[config.mk]
export PLATFORM = ihp-sg13g2
export DESIGN_NAME = job_seq
export DESIGN_NICKNAME = d
export VERILOG_FILES = /design/src/rtl/job_seq.sv
export SDC_FILE = /design/constraint.sdc
export NUM_CORES = 1
export LEC_CHECK = 0
export BUFFER_PORTS_ARGS = -buffer_cell sg13g2_buf_1
export CAP_MARGIN = 20
export CORE_UTILIZATION = 50
export CTS_BUF_LIST = sg13g2_buf_4 sg13g2_buf_8
export DETAILED_ROUTE_END_ITERATION = 12
export GPL_TIMING_DRIVEN = 0
export PLACE_DENSITY_LB_ADDON = 0.05
export SYNTH_ARGS = -nofsm -noshare
export SYNTH_HDL_FRONTEND = slang
export SYNTH_SLANG_ARGS = --single-unit
[constraint.sdc]
create_clock -name clk -period 2.33 [get_ports clk]
set_clock_uncertainty 0.2 [all_clocks]
set_input_delay 0.1165 -clock clk [delete_from_list [all_inputs] [get_ports clk]]
set_output_delay 0.1165 -clock clk [all_outputs]
set_load 0.005 [all_outputs]
[src/rtl/job_seq.sv]
// job_seq: one start pulse runs matrix load, N source blocks and result drain.
// Optional JOB_SEQ_PERF_EN builds the run-cycle performance counter.
module job_seq #(
  parameter int MAT_BEATS = 64,
  parameter int BLK_W     = 16,
  parameter int DST_LG2   = 3,
  parameter int PERF_W    = 32
) (
  input  logic              clk,
  input  logic              rst,
  input  logic              start,
  input  logic              abort,
  input  logic [BLK_W-1:0]  cfg_blocks,
  input  logic              src_valid,
  input  logic              src_ready,
  input  logic              src_fin,
  input  logic              dst_valid,
  input  logic              dst_ready,
  output logic              matw,
  output logic              run,
  output logic              last,
  output logic              busy,
  output logic              done,
  output logic [PERF_W-1:0] perf_cycles
);

  localparam int MW = (MAT_BEATS > 1) ? $clog2(MAT_BEATS) : 1;
  localparam int DW = BLK_W + DST_LG2;

  localparam logic [2:0] IDLE = 3'd0;
  localparam logic [2:0] MATW = 3'd1;
  localparam logic [2:0] GAP  = 3'd2;
  localparam logic [2:0] RUN  = 3'd3;
  localparam logic [2:0] LAST = 3'd4;
  localparam logic [2:0] DONE = 3'd5;

  localparam logic [MW-1:0] MAT_END = MW'(MAT_BEATS - 1);

  logic [2:0]       state;
  logic [2:0]       state_nxt;
  logic [BLK_W-1:0] blocks;
  logic [BLK_W-1:0] blk_cnt;
  logic [MW-1:0]    mat_cnt;
  logic [DW-1:0]    dst_cnt;
  logic [BLK_W-1:0] blk_end;
  logic [DW-1:0]    dst_end;
  logic             dst_beat;
  logic             go;
  logic             mat_hit;
  logic             fin_hit;
  logic             dst_hit;
  logic             src_unused;

  // The write side counts on valid alone, so src_ready is only observed.
  assign src_unused = src_ready;

  assign dst_beat = dst_valid & dst_ready;
  assign go       = (state == IDLE) & start & ~abort;
  assign blk_end  = blocks - 1'b1;
  assign dst_end  = {blocks, {DST_LG2{1'b0}}} - 1'b1;
  assign mat_hit  = src_valid & (mat_cnt == MAT_END);
  assign fin_hit  = src_fin & (blk_cnt == blk_end);
  assign dst_hit  = dst_beat & (dst_cnt == dst_end);

  always_comb begin
    state_nxt = state;
    if (abort && state != IDLE) begin
      state_nxt = IDLE;
    end else begin
      case (state)
        IDLE: if (go) state_nxt = MATW;
        MATW: if (mat_hit) state_nxt = GAP;
        GAP:  state_nxt = (blocks != '0) ? RUN : DONE;
        RUN:  if (fin_hit) state_nxt = dst_hit ? DONE : LAST;
        LAST: if (dst_hit) state_nxt = DONE;
        DONE: state_nxt = IDLE;
        default: state_nxt = IDLE;
      endcase
    end
  end

  always_ff @(posedge clk) begin
    if (rst) begin
      state   <= IDLE;
      blocks  <= '0;
      blk_cnt <= '0;
      mat_cnt <= '0;
      dst_cnt <= '0;
      matw    <= 1'b0;
      run     <= 1'b0;
      last    <= 1'b0;
      busy    <= 1'b0;
      done    <= 1'b0;
    end else begin
      state <= state_nxt;
      matw  <= (state_nxt == MATW);
      run   <= (state_nxt == RUN) || (state_nxt == LAST);
      last  <= (state_nxt == LAST);
      busy  <= (state_nxt != IDLE);
      done  <= (state_nxt == DONE);
      if (go) begin
        blocks  <= cfg_blocks;
        blk_cnt <= '0;
        mat_cnt <= '0;
        dst_cnt <= '0;
      end else begin
        if (state == MATW && src_valid)
          mat_cnt <= mat_cnt + 1'b1;
        if (state == RUN && src_fin)
          blk_cnt <= blk_cnt + 1'b1;
        if ((state == RUN || state == LAST) && dst_beat)
          dst_cnt <= dst_cnt + 1'b1;
      end
    end
  end

`ifdef JOB_SEQ_PERF_EN
  logic [PERF_W-1:0] perf_cnt;
  logic [PERF_W-1:0] perf_q;

  // Captured on the edge into DONE, so include this cycle's run.
  always_ff @(posedge clk) begin
    if (rst) begin
      perf_cnt <= '0;
      perf_q   <= '0;
    end else begin
      if (go)
        perf_cnt <= '0;
      else if (run)
        perf_cnt <= perf_cnt + 1'b1;
      if (state_nxt == DONE && state != DONE)
        perf_q <= perf_cnt + PERF_W'(run);
    end
  end

  assign perf_cycles = perf_q;
`else
  assign perf_cycles = '0;
`endif

endmodule
==> results.md <==
- Core area: 0.0151 sq mm
- Initial Util: 0.521
- Synth Cell Area: 0.00786 sq mm
- Share of cells above drive strength 1: 0.0679
- Arrival time at the worst endpoint: 2250 ps
- Unrepaired setup endpoints after global routing: false
- Final nets: 734
- Failing checks: max-fanout violations
- Setup CP Type: flop to flop
- Period utilization: 0.965
- Post-synthesis sequential area ratio: 0.405
- Fin area: 0.00981 sq mm
- Max-fanout violation count: 1
- DRC viols: 0
- Ys flop type: dfrbpq_1
- Drt via density: 5.09
- Total congestion overflow: 0
- Gr usage total: 0.0774
- Post-route non-filler standard cell count: 722
- Worst EP required: 2330 ps
- Max FO, Critical Path: 8
- Dpl cell area: 0.00883 sq mm
- Initial antenna violation count: 0
- Rel. slew slack: 0.887
- CTS tree: done
- Core Rows: 32
- Fill cells: 777
- I/O pins: 62
- Slowest stage delay, CP: 250 ps
- Worst-skew pair later-pin latency: 330 ps
- Flop pwr share: 0.563
- Endpoints failing hold: 0
- Synth warnings: 1
- Largest net degree at the start of global routing: 17
- Post-route antenna net violation count: 0
- Crit start category: flop
- H-tree lvl count: 4
- Sequential Area: 0.00318 sq mm
- Logic pwr share: 0.116
- Slowest cell on the critical path: nor3_1
- Multi-input gate area: 0.00384 sq mm
- P_leak: 383 nW
- Delay-heaviest family, CP: simple AND/OR/NAND/NOR gates
- Die Height: 160 um
- DIE AREA: 0.0257 sq mm
- Sw Pwr: 0.511 mW
- Root buffer cell: buf_4
- Max Cap Viol: 0
- Highest-count cells in the layout ignoring fill and taps: buf_1, dfrbpq_1, tiehi
- Max IR drop VDD: 0.00694 V
- CP most frequent cell: o21ai_1
- Starting DRC count in detailed routing: 179
- Util after Layout: 0.650
- Sink Count: 65
- Sw Ratio: 0.187
- Buffers & Inverters on Critical Path: 4
- Netlist cell types: 36
- Clock buffer depth: 2
- # port buffers: 27
- Wirelength per Cell: 19.5 um
- Run status: finished, violations left
- Clock-pin slew on the worst setup and hold paths: 30 ps
- Initial DRT Pass Iterations: 4
- Int Power: 2.22 mW
- Vias: 3675
- Hold/Removal Path Class: primary input to flop
- GP Congestion: 0.535
- Die width: 160 um
- Min cycle time layout: 2250 ps
- Area Overhead vs Synth: 24.8%
- Critical Path, Cell by Cell: buf_8 -> buf_1 -> or3_1 -> buf_4 -> nor3_1 -> mux2_1 -> o21ai_1 -> nand4_1 -> buf_2 -> o21ai_1 -> nand3_1 -> nor3_2
- Final Setup Violations: 0
- Final WL: 14100 um
- TritonCTS buffer count: 17
- PD cells: 278 mW/mm^2
- Slew Viols, Final: 0
- Slew @ Worst Pin: 284 ps
- Tot Pwr: 2.73 mW
- Max frequency: 445 MHz
- Final hold slack: 11.1 ps
- Register bit count reported by yosys: 65
- First-pass GRT wire length: 23000 um
- Number of global-route vias before repair: 3738
- Number of antenna diodes: 0
- Post-Syn Instances: 523
- Tap cells: 0
- Most common cell after layout, fill and taps aside: buf_1
- CP Capture Type: flop
- Inst Count DP: 657
- Clock Power Share: 0.321
- Final HPWL DP: 10700 um
- Mean Syn Cell Area: 15.0 sq um
timing repair:
action,in CTS,in global routing
setup buffers,2,2
endpoints found under the hold margin,28,0
endpoints found under the setup margin,1,3
gates resized for setup,0,0
hold buffers,29,0
pin swaps,1,1
cell usage after synthesis (8+ instances only):
library cell	count	area, sq um
nand3_1	22	200
nand3b_1	9	114
mux2_1	11	200
and2_1	10	90.7
a21oi_1	28	254
buf_8	8	189
buf_4	9	131
o21ai_1	15	136
inv_1	15	81.6
nand4_1	10	109
nor2_1	59	428
xor2_1	31	450
nor3_1	8	72.6
nand2_1	60	435
xnor2_1	34	494
buf_1	53	385
nor2b_1	14	127
dfrbpq_1	65	3180
power by group through the flow:
stage / sequential (mW) / combinational, mW / clock [mW]
after floorplan: 1.55 / 0.214 / 0
after global placement: 1.55 / 0.263 / 0
after detailed placement: 1.55 / 0.276 / 0
after CTS: 1.54 / 0.305 / 0.897
after global routing: 1.54 / 0.350 / 0.946
final: 1.54 / 0.316 / 0.877
routing by layer:
layer | up-vias | wire (um) | track usage
Metal2 | 1591 | 7740 | 0.195
Metal1 | 2037 | - | -
Metal3 | 47 | 6000 | 0.122
Metal5 | - | 0 | 0
Metal4 | 0 | 323 | 0.00141
final cells by class:
type                       count  area share
timing repair buffer          72      0.0803
clock inverter                15     0.00832
inverter                      15     0.00832
sequential                    65       0.325
multi-input combinational    367       0.391
clock buffer                  17      0.0399
tie                           97      0.0717
buffer                        74      0.0754
through the flow:
step / setup TNS (ps) / setup slack [ps]
CTS: 0 / 96.1
floorplan: 0 / 451
detailed placement: -8.16 / -8.16
global route: 0 / 1.62
finish: 0 / 80.5
global placement: 0 / 197
worst paths after layout:
check	from	end	slack (ps)	depth (start not counted)
setup / recovery	blocks[3]$_SDFFE_PP0P_	matw$_SDFF_PP0_	80	12
hold / removal	dst_ready	dst_cnt[9]$_SDFFE_PP0P_	10	6
setup reg to reg	blocks[3]$_SDFFE_PP0P_	matw$_SDFF_PP0_	80	12
hold reg to reg	mat_cnt[0]$_SDFFE_PP0P_	mat_cnt[0]$_SDFFE_PP0P_	140	2
worst min-delay path: cells and delay by family:
family	cells	cell delay (ps)
XOR/XNOR	1	80
buffers and inverters	1	50
AND/OR/NAND/NOR	4	260
logic make-up (layout without fill, tap and decap cells):
family,count (synthesis),count (layout),synth area share
muxes,11,11,0.0254
AOI/OAI and AO/OA,54,54,0.0667
and+or+nand+nor,237,237,0.276
other,2,97,0.00185
buffers and inverters,89,193,0.105
xor gates and xnor gates,65,65,0.120
DFF,65,65,0.405
registers in the layout, summed over array words and instances (netlist names):
signal,count
matw,1
busy,1
blk_cnt,16
state,3
blocks,16
mat_cnt,6
run,1
done,1
last,1
dst_cnt,19
Power figures use the tool's default switching activity.
